===== config.mk =====
export PLATFORM = ihp-sg13g2
export DESIGN_NAME = id_stage
export DESIGN_NICKNAME = d
export VERILOG_FILES = /design/src/rtl/id_stage.sv
export SDC_FILE = /design/constraint.sdc
export NUM_CORES = 1
export LEC_CHECK = 0
export BUFFER_PORTS_ARGS = -buffer_cell sg13g2_buf_2
export CAP_MARGIN = 0
export CORE_MARGIN = 24
export CORE_UTILIZATION = 26
export CTS_CLUSTER_DIAMETER = 60
export CTS_CLUSTER_SIZE = 6
export DETAILED_ROUTE_END_ITERATION = 10
export GPL_TIMING_DRIVEN = 0
export SLEW_MARGIN = 40
export SYNTH_ARGS = -nofsm -noshare
export SYNTH_HDL_FRONTEND = slang
export SYNTH_SLANG_ARGS = --single-unit

===== constraint.sdc =====
create_clock -name clk -period 1.4 [get_ports clk]
set_clock_uncertainty 0.15 [all_clocks]
set_input_delay 0.28 -clock clk [delete_from_list [all_inputs] [get_ports clk]]
set_output_delay 0.28 -clock clk [all_outputs]
set_load 0.03 [all_outputs]

===== src/rtl/id_stage.sv =====
// id_stage: IF/ID register + decode; define ID_INTERLOCK_EN to add the load-use interlock stall.
// Latency 1 cycle after IF/ID capture; iExEn=0 freezes all state, iBrTaken squashes IF/ID and output.
module id_stage #(
  parameter int OPC_W = 6,
  parameter int ARG_W = 10,
  parameter int PC_W  = 10
) (
  input  logic                   clk,
  input  logic                   reset,
  input  logic [OPC_W+ARG_W-1:0] iInstr,
  input  logic [PC_W-1:0]        iNewPc,
  input  logic                   iExEn,
  input  logic                   iBrTaken,
  output logic                   oFetchEn,
  output logic [PC_W-1:0]        oBrDir,
  output logic                   oValid,
  output logic [OPC_W-1:0]       oOpcode,
  output logic [ARG_W-1:0]       oArg,
  output logic [PC_W-1:0]        oPc,
  output logic                   oWrA,
  output logic                   oWrB,
  output logic                   oMemRd,
  output logic                   oMemWr,
  output logic                   oIsBranch
);
  localparam logic [OPC_W-1:0] OP_NOP   = OPC_W'(0);
  localparam logic [OPC_W-1:0] OP_LDCA  = OPC_W'(1);
  localparam logic [OPC_W-1:0] OP_LDCB  = OPC_W'(2);
  localparam logic [OPC_W-1:0] OP_LDA   = OPC_W'(3);
  localparam logic [OPC_W-1:0] OP_LDB   = OPC_W'(4);
  localparam logic [OPC_W-1:0] OP_STA   = OPC_W'(5);
  localparam logic [OPC_W-1:0] OP_STB   = OPC_W'(6);
  localparam logic [OPC_W-1:0] OP_ADDA  = OPC_W'(7);
  localparam logic [OPC_W-1:0] OP_ADDB  = OPC_W'(8);
  localparam logic [OPC_W-1:0] OP_SUBA  = OPC_W'(9);
  localparam logic [OPC_W-1:0] OP_SUBB  = OPC_W'(10);
  // Branch family occupies 0x10-0x1F (BAEQ=0x10, BACS=0x11, BBEQ=0x18, BBCS=0x19); bit 3 selects B flags.
  localparam logic [OPC_W-1:0] OP_BR_LO = OPC_W'(16);
  localparam logic [OPC_W-1:0] OP_BR_HI = OPC_W'(31);

  typedef struct packed {
    logic             vld;
    logic [OPC_W-1:0] opc;
    logic [ARG_W-1:0] arg;
    logic [PC_W-1:0]  pc;
    logic [PC_W-1:0]  br_dir;
    logic             wr_a;
    logic             wr_b;
    logic             mem_rd;
    logic             mem_wr;
    logic             is_br;
  } out_t;

  logic [OPC_W+ARG_W-1:0] ifid_instr_q, ifid_instr_d;
  logic [PC_W-1:0]        ifid_pc_q, ifid_pc_d;
  logic                   ifid_vld_q, ifid_vld_d;
  out_t                   out_q, out_d, dec, bub;
  logic [OPC_W-1:0]       ifid_opc;
  logic [ARG_W-1:0]       ifid_arg;
  logic                   rd_a, rd_b, ld_a, ld_b, stall, advance;

  assign ifid_opc = ifid_instr_q[OPC_W+ARG_W-1:ARG_W];
  assign ifid_arg = ifid_instr_q[ARG_W-1:0];

  always_comb begin
    dec        = '0;
    dec.vld    = ifid_vld_q;
    dec.opc    = OP_NOP;
    dec.arg    = ifid_arg;
    dec.pc     = ifid_pc_q;
    dec.br_dir = ifid_pc_q + PC_W'(ifid_arg[5:0]);
    rd_a = 1'b0;
    rd_b = 1'b0;
    ld_a = 1'b0;
    ld_b = 1'b0;
    case (ifid_opc)
      OP_LDCA: begin dec.opc = ifid_opc; dec.wr_a = 1'b1; ld_a = 1'b1; end
      OP_LDCB: begin dec.opc = ifid_opc; dec.wr_b = 1'b1; ld_b = 1'b1; end
      OP_LDA:  begin dec.opc = ifid_opc; dec.wr_a = 1'b1; dec.mem_rd = 1'b1; ld_a = 1'b1; end
      OP_LDB:  begin dec.opc = ifid_opc; dec.wr_b = 1'b1; dec.mem_rd = 1'b1; ld_b = 1'b1; end
      OP_STA:  begin dec.opc = ifid_opc; dec.mem_wr = 1'b1; rd_a = 1'b1; end
      OP_STB:  begin dec.opc = ifid_opc; dec.mem_wr = 1'b1; rd_b = 1'b1; end
      OP_ADDA, OP_SUBA: begin dec.opc = ifid_opc; dec.wr_a = 1'b1; rd_a = 1'b1; rd_b = 1'b1; end
      OP_ADDB, OP_SUBB: begin dec.opc = ifid_opc; dec.wr_b = 1'b1; rd_a = 1'b1; rd_b = 1'b1; end
      default: begin
        if (ifid_opc >= OP_BR_LO && ifid_opc <= OP_BR_HI) begin
          dec.opc   = ifid_opc;
          dec.is_br = 1'b1;
          rd_a      = !ifid_opc[3];
          rd_b      = ifid_opc[3];
        end
      end
    endcase
  end

`ifdef ID_INTERLOCK_EN
  logic [1:0] cnt_a_q, cnt_a_d, cnt_b_q, cnt_b_d;

  assign stall = (rd_a && cnt_a_q != 2'd0) || (rd_b && cnt_b_q != 2'd0);

  // Counters tick on every enabled cycle, flushed or not; an issuing load re-arms them.
  always_comb begin
    cnt_a_d = cnt_a_q;
    cnt_b_d = cnt_b_q;
    if (iExEn && cnt_a_q != 2'd0) cnt_a_d = cnt_a_q - 2'd1;
    if (iExEn && cnt_b_q != 2'd0) cnt_b_d = cnt_b_q - 2'd1;
    if (advance && ld_a) cnt_a_d = 2'd2;
    if (advance && ld_b) cnt_b_d = 2'd2;
  end

  always_ff @(posedge clk) begin
    if (reset) begin
      cnt_a_q <= 2'd0;
      cnt_b_q <= 2'd0;
    end else begin
      cnt_a_q <= cnt_a_d;
      cnt_b_q <= cnt_b_d;
    end
  end
`else
  logic unused_hazard;
  assign unused_hazard = ^{rd_a, rd_b, ld_a, ld_b};
  assign stall = 1'b0;
`endif

  assign advance  = iExEn && !stall && !iBrTaken;
  assign oFetchEn = reset || iBrTaken || (iExEn && !stall);

  always_comb begin
    bub        = out_q;
    bub.vld    = 1'b0;
    bub.opc    = OP_NOP;
    bub.wr_a   = 1'b0;
    bub.wr_b   = 1'b0;
    bub.mem_rd = 1'b0;
    bub.mem_wr = 1'b0;
    bub.is_br  = 1'b0;
  end

  always_comb begin
    ifid_instr_d = ifid_instr_q;
    ifid_pc_d    = ifid_pc_q;
    ifid_vld_d   = ifid_vld_q;
    out_d        = out_q;
    if (iBrTaken) begin
      ifid_instr_d = {OP_NOP, {ARG_W{1'b0}}};
      ifid_vld_d   = 1'b0;
      out_d        = bub;
    end else if (iExEn) begin
      if (stall) begin
        out_d = bub;
      end else begin
        ifid_instr_d = iInstr;
        ifid_pc_d    = iNewPc;
        ifid_vld_d   = 1'b1;
        out_d        = dec;
      end
    end
  end

  always_ff @(posedge clk) begin
    if (reset) begin
      ifid_instr_q <= {OP_NOP, {ARG_W{1'b0}}};
      ifid_pc_q    <= '0;
      ifid_vld_q   <= 1'b0;
      out_q        <= '0;
      out_q.opc    <= OP_NOP;
    end else begin
      ifid_instr_q <= ifid_instr_d;
      ifid_pc_q    <= ifid_pc_d;
      ifid_vld_q   <= ifid_vld_d;
      out_q        <= out_d;
    end
  end

  assign oValid    = out_q.vld;
  assign oOpcode   = out_q.opc;
  assign oArg      = out_q.arg;
  assign oPc       = out_q.pc;
  assign oBrDir    = out_q.br_dir;
  assign oWrA      = out_q.wr_a;
  assign oWrB      = out_q.wr_b;
  assign oMemRd    = out_q.mem_rd;
  assign oMemWr    = out_q.mem_wr;
  assign oIsBranch = out_q.is_br;
endmodule


==> impl_metrics.ini, run 1 <==
[clock_tree]
cts_buffer_depth = 2
cts_root_buffer = buf_8
h-tree-depth = 4
cts.sinks = 67
path_clk_slew_ns = 0.03
insertion_delay_ns = 0.29
numCtsBuffers = 17
cts_tree = built

[die]
die_h_um = 195
core.rowCount = 38
tap_cells = 0
design.core.area_um2 = 21000
pin_count = 73
dieWidth_um = 195
die_area_um2 = 37800
start_util_pct = 26.5

[synthesis]
postSynthCellCount = 334
yosysSeqAreaShare_pct = 58.8
yosysTopAreaCell = dfrbpq_1
synthTopCellsByCount = 73 x nand2_1, 67 x dfrbpq_1, 43 x a21oi_1, 30 x inv_1, 23 x a22oi_1
synth_flop_cell = dfrbpq_1
synth_area_um2 = 5580
syn_avg_cell_area_um2 = 16.7
synth.most_common_cell = nand2_1
synth_top_cell_area_share_pct = 58.8
ys_ff_latch = 67
synth.distinct_cells = 26
ys_top_cells_by_area = dfrbpq_1 59%, nand2_1 9.5%, a21oi_1 7.0%, a22oi_1 4.5%, xnor2_1 3.1%
ys_warn_count = 1

[power_and_ir_drop]
p_leak_nw = 860
total_power_mw = 5.40
ir_drop_uv = 5750
p_per_area_nw_per_um2 = 684

[finish]
layout-drive-gt1-share_pct = 21.0
final_nets = 552
areaGrowthSynthToFinish_pct = 41.3
final_util_pct = 37.5
n_antenna_cell = 0
n_fill_cell = 1362
final_cell_area_um2 = 7890

[timing]
fin_crit_ns = 1.37
drv_fanout = 1
setup_viol = 0
slew_headroom_pct = 87.9
min_period_over_period_pct = 98.0
rsz0062_at_grt = true
maxSlewViolCount = 0
worstMarginPinSlew_ns = 0.303
hold_viol = 0
fmax_mhz = 729

[route]
drc = 0
firstDrtPassIters = 4
wl_mm = 13.6
drtIter0Drc = 123
wire_per_inst_um = 25.5
drtAntennaViolNets = 0
num_vias = 2694
viasPerCell = 5.05

[worst_hold_path]
min_from = iInstr[5]
hold_end = ifid_instr_q[5]
hold_path_depth = 3
hold_path.class = input pin to register

[setup_path]
rr_worst_depth = 9
start_kind = register
r2r_setup_slack_ns = 0.03
critPathKind = register to register
r2r_end = oBrDir[6]
r2r-start = ifid_pc_q[1]
end_kind = register
worstPathArrival_ns = 1.40
required_ns = 1.42
path_max_fanout = 5

[placed_design]
place.gp.congestion = 0.502
postPlaceCellArea_um2 = 6820
hpwlAfterDp_mm = 10.6
portBuffers = 70

[status]
violations = fanout limit
status = complete, but fails checks

[global_route]
grt_usage_pct = 4.86
first_global_vias = 2843
grt_pass1_wl_mm = 20.3
grt_start_max_net_pins = 17
overflow = 0
antenna_found_initial = 0

[run]
maxCapViolCount = 0
## layout by cell type (no fill, tap or decap), drive strengths merged
cell,instances
a21o,4
a21oi,45
a221oi,1
a22oi,23
and2,4
buf,134
dfrbpq,67
dlygate4sd3,6
inv,43
mux2,1
nand2,73
nand2b,4
nand3,3
nor2,12
nor2b,2
nor3,10
nor4,3
o21ai,13
or2,2
tiehi,67
tielo,1
xnor2,12
xor2,3
## report_power, final
group	switching, mW	internal (mW)
clock network	0.721	1.73
registers	0.0292	2.66
logic	0.158	0.0978
total	0.908	4.49
## per-layer routing
layer   vias to the layer above  track usage, %  wire, um  share of wire, %
Metal5                        -               0        27              0.20
Metal4                        4               0       173               1.3
Metal3                       38            7.69      5740                42
Metal2                     1172            12.2      7660                56
Metal1                     1480               -         -                 -
## area by class of cell
class	count	area [um2]	area share [%]
multi-input combinational	215	2020	25.6
clock inverter	13	70.8	0.897
buffer	20	158	2.00
inverter	30	163	2.07
sequential	67	3290	41.7
clock buffer	17	749	9.50
tie	68	494	6.26
timing repair buffer	103	942	11.9
## registers in the layout, indices dropped and copies added, names as in the netlist, 5 cells and up
register      flops
oBrDir           10
ifid_instr_q     16
oPc              10
oArg             10
ifid_pc_q        10
oOpcode           5
## kinds of logic (layout without fill, tap and decap cells)
kind of cell,Yosys count,after routing,share of synthesized area [%]
compound gates,86,86,15.3
xor+xnor,15,15,3.90
buf+inv,50,183,5.69
flops,67,67,58.8
mux,1,1,0.325
other cells,2,68,0.260
simple gates,113,113,15.8
## worst max path at each step
stage,slack [ns],end,start,depth (start not counted)
finish,0.03,oBrDir[6],ifid_pc_q[1],9
global route,-0.05,oBrDir[9],ifid_instr_q[2],7
CTS,0.002,oBrDir[9],ifid_pc_q[2],7
detailed placement,-0.32,oFetchEn,reset,6
global placement,-0.24,oFetchEn,reset,5
floorplan,0.06,oBrDir[5],ifid_pc_q[1],7
## repair_timing
item	4_1_cts	5_1_grt
resized for setup	12	7
endpoints found under the hold margin	8	0
setup endpoints to repair	7	16
hold buffers	6	0
setup buffers	5	6
pin swaps	7	13
## metrics by stage
step                TNS (ns)  std cells  hold WS, ns  setup slack, ns
CTS                        0        527     0.000866          0.00245
floorplan                  0        400        0.124           0.0575
finish                     0        533       0.0139           0.0275
global route          -0.109        533     0.000762          -0.0509
detailed placement    -10.64        486        0.136           -0.316
global placement       -3.75        470        0.131           -0.242
## worst max-delay path, cell delays in order, from the launching register on
cell	delay, ns
dfrbpq_2	0.20
or2_1	0.12
a221oi_1	0.14
buf_2	0.13
a21oi_2	0.09
a21oi_2	0.15
buf_1	0.11
o21ai_1	0.06
nand2b_1	0.05
a21oi_1	0.05
Power figures use the tool's default switching activity.
==> inputs of run 2 (changes only) <==
--- a/config.mk
+++ b/config.mk
@@ -12,8 +12,8 @@
 export CTS_CLUSTER_DIAMETER = 60
 export CTS_CLUSTER_SIZE = 6
 export DETAILED_ROUTE_END_ITERATION = 10
-export GPL_TIMING_DRIVEN = 0
 export SLEW_MARGIN = 40
 export SYNTH_ARGS = -nofsm -noshare
 export SYNTH_HDL_FRONTEND = slang
 export SYNTH_SLANG_ARGS = --single-unit
+export TNS_END_PERCENT = 20
==> constraint.sdc (replaced) <==
create_clock -name clk -period 1.3 [get_ports clk]
set_clock_uncertainty 0.15 [all_clocks]
set_input_delay 0.26 -clock clk [delete_from_list [all_inputs] [get_ports clk]]
set_output_delay 0.26 -clock clk [all_outputs]
set_load 0.03 [all_outputs]
==> impl_metrics.ini, run 2 (synthesis results as in run 1) <==
[finish]
regMostFlops = ifid_instr_q
layout_commonest_cell = buf_2
layout-drive-gt1-share_pct = 20.0
final_nets = 578
largest_register_ffs = 16
n_antenna_cell = 0
areaGrowthSynthToFinish_pct = 47.3
mostFrequentLayoutCells = 81 x buf_2, 73 x nand2_1, 67 x tiehi

[setup_path]
cpPeakStageDelay_ns = 0.18
cp_slowest_cell = dfrbpq_2
worstPathArrival_ns = 1.39
crit_top_cell = a21oi_2
required_ns = 1.32
end_kind = register
crit_family = compound AO/OA/AOI/OAI gates
r2r-start = ifid_instr_q[1]
crit_chain = or2_1, a221oi_1, buf_2, a21oi_2, a21oi_2, buf_1, o21ai_1, nand2b_1, a21oi_1
crit_buf_inv = 2
start_kind = register
crit_start = ifid_instr_q[1]
critPathKind = register to register
path_max_fanout = 4

[clock_tree]
h-tree-depth = 4
cts_buffer_depth = 2
cts.sinks = 67
cts_root_buffer = buf_8
numCtsBuffers = 17
path_clk_slew_ns = 0.03
cts_tree = built
insertion_delay_ns = 0.29

[route]
drc = 0
metal4_length_um = 78
top_layer_used = Metal4
wl_mm = 12.4
wire_per_inst_um = 22.2
drtIter0Drc = 129
routedLengthmetal2_mm = 7.09
wl_metal3_mm = 5.23
drtAntennaViolNets = 0
num_vias = 2732
viasPerCell = 4.89
firstDrtPassIters = 4

[timing]
slew_headroom_pct = 88.3
whs_ns = 0.0139
hold_viol = 0
fin_setup_tns_ns = -0.203
worstMarginPinSlew_ns = 0.294
fmax_mhz = 726
setup_viol = 4
fin_crit_ns = 1.38
drv_fanout = 1
maxSlewViolCount = 0
rsz0062_at_grt = true
min_period_over_period_pct = 106
finalWorstSetupSlack_ns = -0.0780

[die]
start_util_pct = 26.5
dieWidth_um = 195
die_h_um = 195
tap_cells = 0
design.core.area_um2 = 21000
core.rowCount = 38
die_area_um2 = 37800
pin_count = 73

[worst_hold_path]
min_from = iNewPc[1]
hold_path.class = input pin to register

[power_and_ir_drop]
p_comb_share_pct = 5.3
p_per_area_nw_per_um2 = 708
switchingPower_mw = 0.957
ir_drop_uv = 12200
clock_power_share_pct = 45.1
switching_share_pct = 16.4
seqPwrFrac_pct = 49.6
p_leak_nw = 844
p_int_mw = 4.87

[placed_design]
hpwlAfterDp_mm = 9.82
place.gp.congestion = 0.498
portBuffers = 71

[run]
maxCapViolCount = 0

[global_route]
grt_pass1_wl_mm = 19.1
grt_start_max_net_pins = 17
overflow = 0
first_global_vias = 2893
antenna_found_initial = 0
grt_usage_pct = 4.45

[status]
violations = fanout limit, setup timing
status = complete, but fails checks
run 2: final cells by class:
cell class	instances	area [um2]
Clock buffer	17	749
Clock inverter	13	70.8
Fill cell	1345	12800
Inverter	30	163
Multi-Input combinational cell	215	2000
Sequential cell	67	3290
Tie cell	68	494
Timing Repair Buffer	149	1450
run 2: worst min-delay path, delay by kind of cell:
kind,cells,cell delay [ns]
and+or+nand+nor,1,0.04
AOI/OAI and AO/OA,1,0.05
buffers and inverters,1,0.06
run 2: stage by stage:
step	utilization (%)	worst slack [ns]	cell area (um2)	cells	power [mW]
global route	39.1	-0.144	8220	559	6.00
finish	39.1	-0.0780	8220	559	5.82
floorplan	-	-0.0425	6070	400	3.06
CTS	39.0	-0.0481	8190	557	5.87
detailed placement	33.3	-0.0628	7010	506	3.18
global placement	33.3	-0.0323	7010	506	3.17
run 2: path summary, 6_finish.rpt:
| kind | to | slack, ns | cells past startpoint |
|---|---|---|---|
| worst min register to register | oBrDir[3] | 0.15 | 2 |
| worst max-delay path | oBrDir[6] | -0.08 | 9 |
| worst max register to register | oBrDir[6] | -0.08 | 9 |
| worst min-delay path | ifid_pc_q[1] | 0.01 | 3 |
run 2: routing by layer:
| metal | vias to the layer above | track usage, % |
|---|---|---|
| Metal1 | 1535 | - |
| Metal3 | 26 | 7.22 |
| Metal2 | 1171 | 11.0 |
| Metal4 | 0 | 0 |
| Metal5 | - | 0 |
run 2: power by group through the flow:
stage          logic [mW]  registers, mW  clock network [mW]
6_report            0.308           2.89                2.63
5_1_grt             0.344           2.89                2.76
4_1_cts             0.306           2.89                2.68
3_5_place_dp        0.267           2.91                   0
3_3_place_gp        0.264           2.91                   0
2_1_floorplan       0.129           2.93                   0
run 2: timing repair:
action	4_1_cts	5_1_grt
gates resized for setup	5	3
endpoints found under the hold margin	20	1
endpoints found under the setup margin	5	6
hold buffers	20	1
pin swaps	14	8
setup buffers	1	1
==> inputs of run 3 (changes only) <==
--- a/config.mk
+++ b/config.mk
@@ -5,6 +5,7 @@
 export SDC_FILE = /design/constraint.sdc
 export NUM_CORES = 1
 export LEC_CHECK = 0
+export ABC_AREA = 1
 export BUFFER_PORTS_ARGS = -buffer_cell sg13g2_buf_2
 export CAP_MARGIN = 0
 export CORE_MARGIN = 24
==> impl_metrics.ini, run 3 <==
[setup_path]
path_max_fanout = 4
start_kind = register
required_ns = 1.32
critPathKind = register to register
end_kind = register
worstPathArrival_ns = 1.28

[synthesis]
postSynthCellCount = 334
yosys.area_share.xor_xnor_pct = 1.85
synth_area_um2 = 5480
syn_avg_cell_area_um2 = 16.4
ys_warn_count = 1
synth_top_cell_area_share_pct = 59.9
synth.distinct_cells = 24
synth.most_common_cell = dfrbpq_1
synthSimpleGateAreaFrac_pct = 14.5
ys_ff_latch = 67
synthMuxAreaShare_pct = 0
yosysSeqAreaShare_pct = 59.9
yosysTopAreaCell = dfrbpq_1
synthTopCellsByCount = 67 x dfrbpq_1, 54 x nand2_1, 54 x o21ai_1, 42 x a21oi_1, 38 x inv_1
ys_top_cells_by_area = dfrbpq_1 60%, o21ai_1 8.9%, nand2_1 7.1%, a21oi_1 6.9%, inv_1 3.8%
synth_flop_cell = dfrbpq_1
synth_comb_area_leader = compound AO/OA/AOI/OAI gates
synth_compound_area_share_pct = 17.1

[route]
wire_per_inst_um = 22.3
drtIter0Drc = 64
wl_metal3_mm = 5.43
drc = 0
wl_mm = 12.3
firstDrtPassIters = 4
routedLengthmetal2_mm = 6.54
viasPerCell = 4.97
metal4_length_um = 305
num_vias = 2740
top_layer_used = Metal4
drtAntennaViolNets = 0

[finish]
n_antenna_cell = 0
mostFrequentLayoutCells = 80 x buf_2, 67 x tiehi, 62 x dfrbpq_1
areaGrowthSynthToFinish_pct = 47.0
fin_cells = 551
layout_commonest_cell = buf_2
final_nets = 570
regMostFlops = ifid_instr_q
largest_register_ffs = 16
layout-drive-gt1-share_pct = 22.5
final_util_pct = 39.8

[power_and_ir_drop]
total_power_mw = 5.97
ir_drop_uv = 10300
p_leak_nw = 811
p_per_area_nw_per_um2 = 741

[worst_hold_path]
hold_path.class = input pin to register

[timing]
fin_crit_ns = 1.26
min_period_over_period_pct = 97.2
fin_setup_tns_ns = 0
slew_headroom_pct = 90.3
setup_viol = 0
rsz0062_at_grt = true
fmax_mhz = 791
maxSlewViolCount = 0
drv_fanout = 1
worstMarginPinSlew_ns = 0.242
hold_viol = 0

[placed_design]
place.gp.congestion = 0.517
portBuffers = 71
hpwlAfterDp_mm = 9.80
dpl.cell_count = 500

[global_route]
first_global_vias = 2892
antenna_found_initial = 0
grt_pass1_wl_mm = 18.8
grt_start_max_net_pins = 17
grt_usage_pct = 4.59
overflow = 0

[die]
pin_count = 73
dieWidth_um = 193
start_util_pct = 27.0
die_h_um = 193
tap_cells = 0
design.core.area_um2 = 20300
core.rowCount = 37
die_area_um2 = 37300

[clock_tree]
cts_buffer_depth = 2
cts_root_buffer = buf_8
path_clk_slew_ns = 0.03
cts_tree = built
cts.sinks = 67
insertion_delay_ns = 0.29
numCtsBuffers = 17
h-tree-depth = 4

[run]
maxCapViolCount = 0

[status]
status = complete, but fails checks
violations = fanout limit
run 3: cell types whose count changed after synthesis, sizes merged, moves of 5 or more:
| cell | delta |
|---|---|
| a22oi | -17 |
| inv | +9 |
| nand2 | -15 |
| nand3 | +5 |
| nor2 | +8 |
| nor3 | -7 |
| o21ai | +41 |
| xnor2 | -6 |
run 3: kinds of logic after synthesis:
family / Yosys count
flops: 67
xor+xnor: 7
simple gates: 100
compound gates: 102
other cells: 2
buf+inv: 56
run 3: worst paths after layout:
kind                startpoint         endpoint  slack, ns  cells after the start
setup / recovery  ifid_pc_q[0]        oBrDir[8]       0.04                     10
hold reg to reg           oWrA             oWrA       0.14                      2
hold / removal       iInstr[0]  ifid_instr_q[0]       0.01                      3
setup reg to reg  ifid_pc_q[0]        oBrDir[8]       0.04                     10
run 3: cell type report:
type                       instances  area (um2)
fill                            1292       12200
sequential                        67        3290
multi-input combinational        209        1860
timing repair buffer             138        1380
clock buffer                      17         749
tie                               68         494
inverter                          39         216
clock inverter                    13        70.8
run 3: timing repair:
item | in CTS | in global routing
setup endpoints to repair | 2 | 4
resized for setup | 2 | 12
setup buffers | 2 | 4
hold buffers | 14 | 1
hold endpoints to repair | 14 | 1
cloned | 0 | 0
pin swaps | 1 | 2
run 3: report_power, final:
group | internal (mW) | switching (mW)
combinational | 0.162 | 0.234
clock | 1.87 | 0.762
sequential | 2.91 | 0.0363
run 3: per-layer routing:
metal	global-route usage, %	vias up
Metal1	-	1505
Metal2	11.3	1183
Metal3	7.50	52
Metal4	0	0
Metal5	0	-
run 3: critical path, cell delays in order (launching register included):
cell      delay, ns
dfrbpq_2       0.19
nand2_2        0.06
o21ai_1        0.14
nand2_1        0.09
nand2_2        0.04
nand2_2        0.05
nand3_1        0.08
buf_2          0.11
nand4_1        0.08
nor2b_2        0.11
nor2b_1        0.05
run 3: per-stage QoR:
stage               hold slack [ns]  instance area [um2]  setup WS (ns)
detailed placement            0.133                 6910        -0.0466
global route                0.00716                 8060        -0.0921
finish                       0.0149                 8060         0.0361
CTS                        0.000403                 7980         0.0217
global placement              0.132                 6910         0.0276
floorplan                     0.121                 5960         0.0718
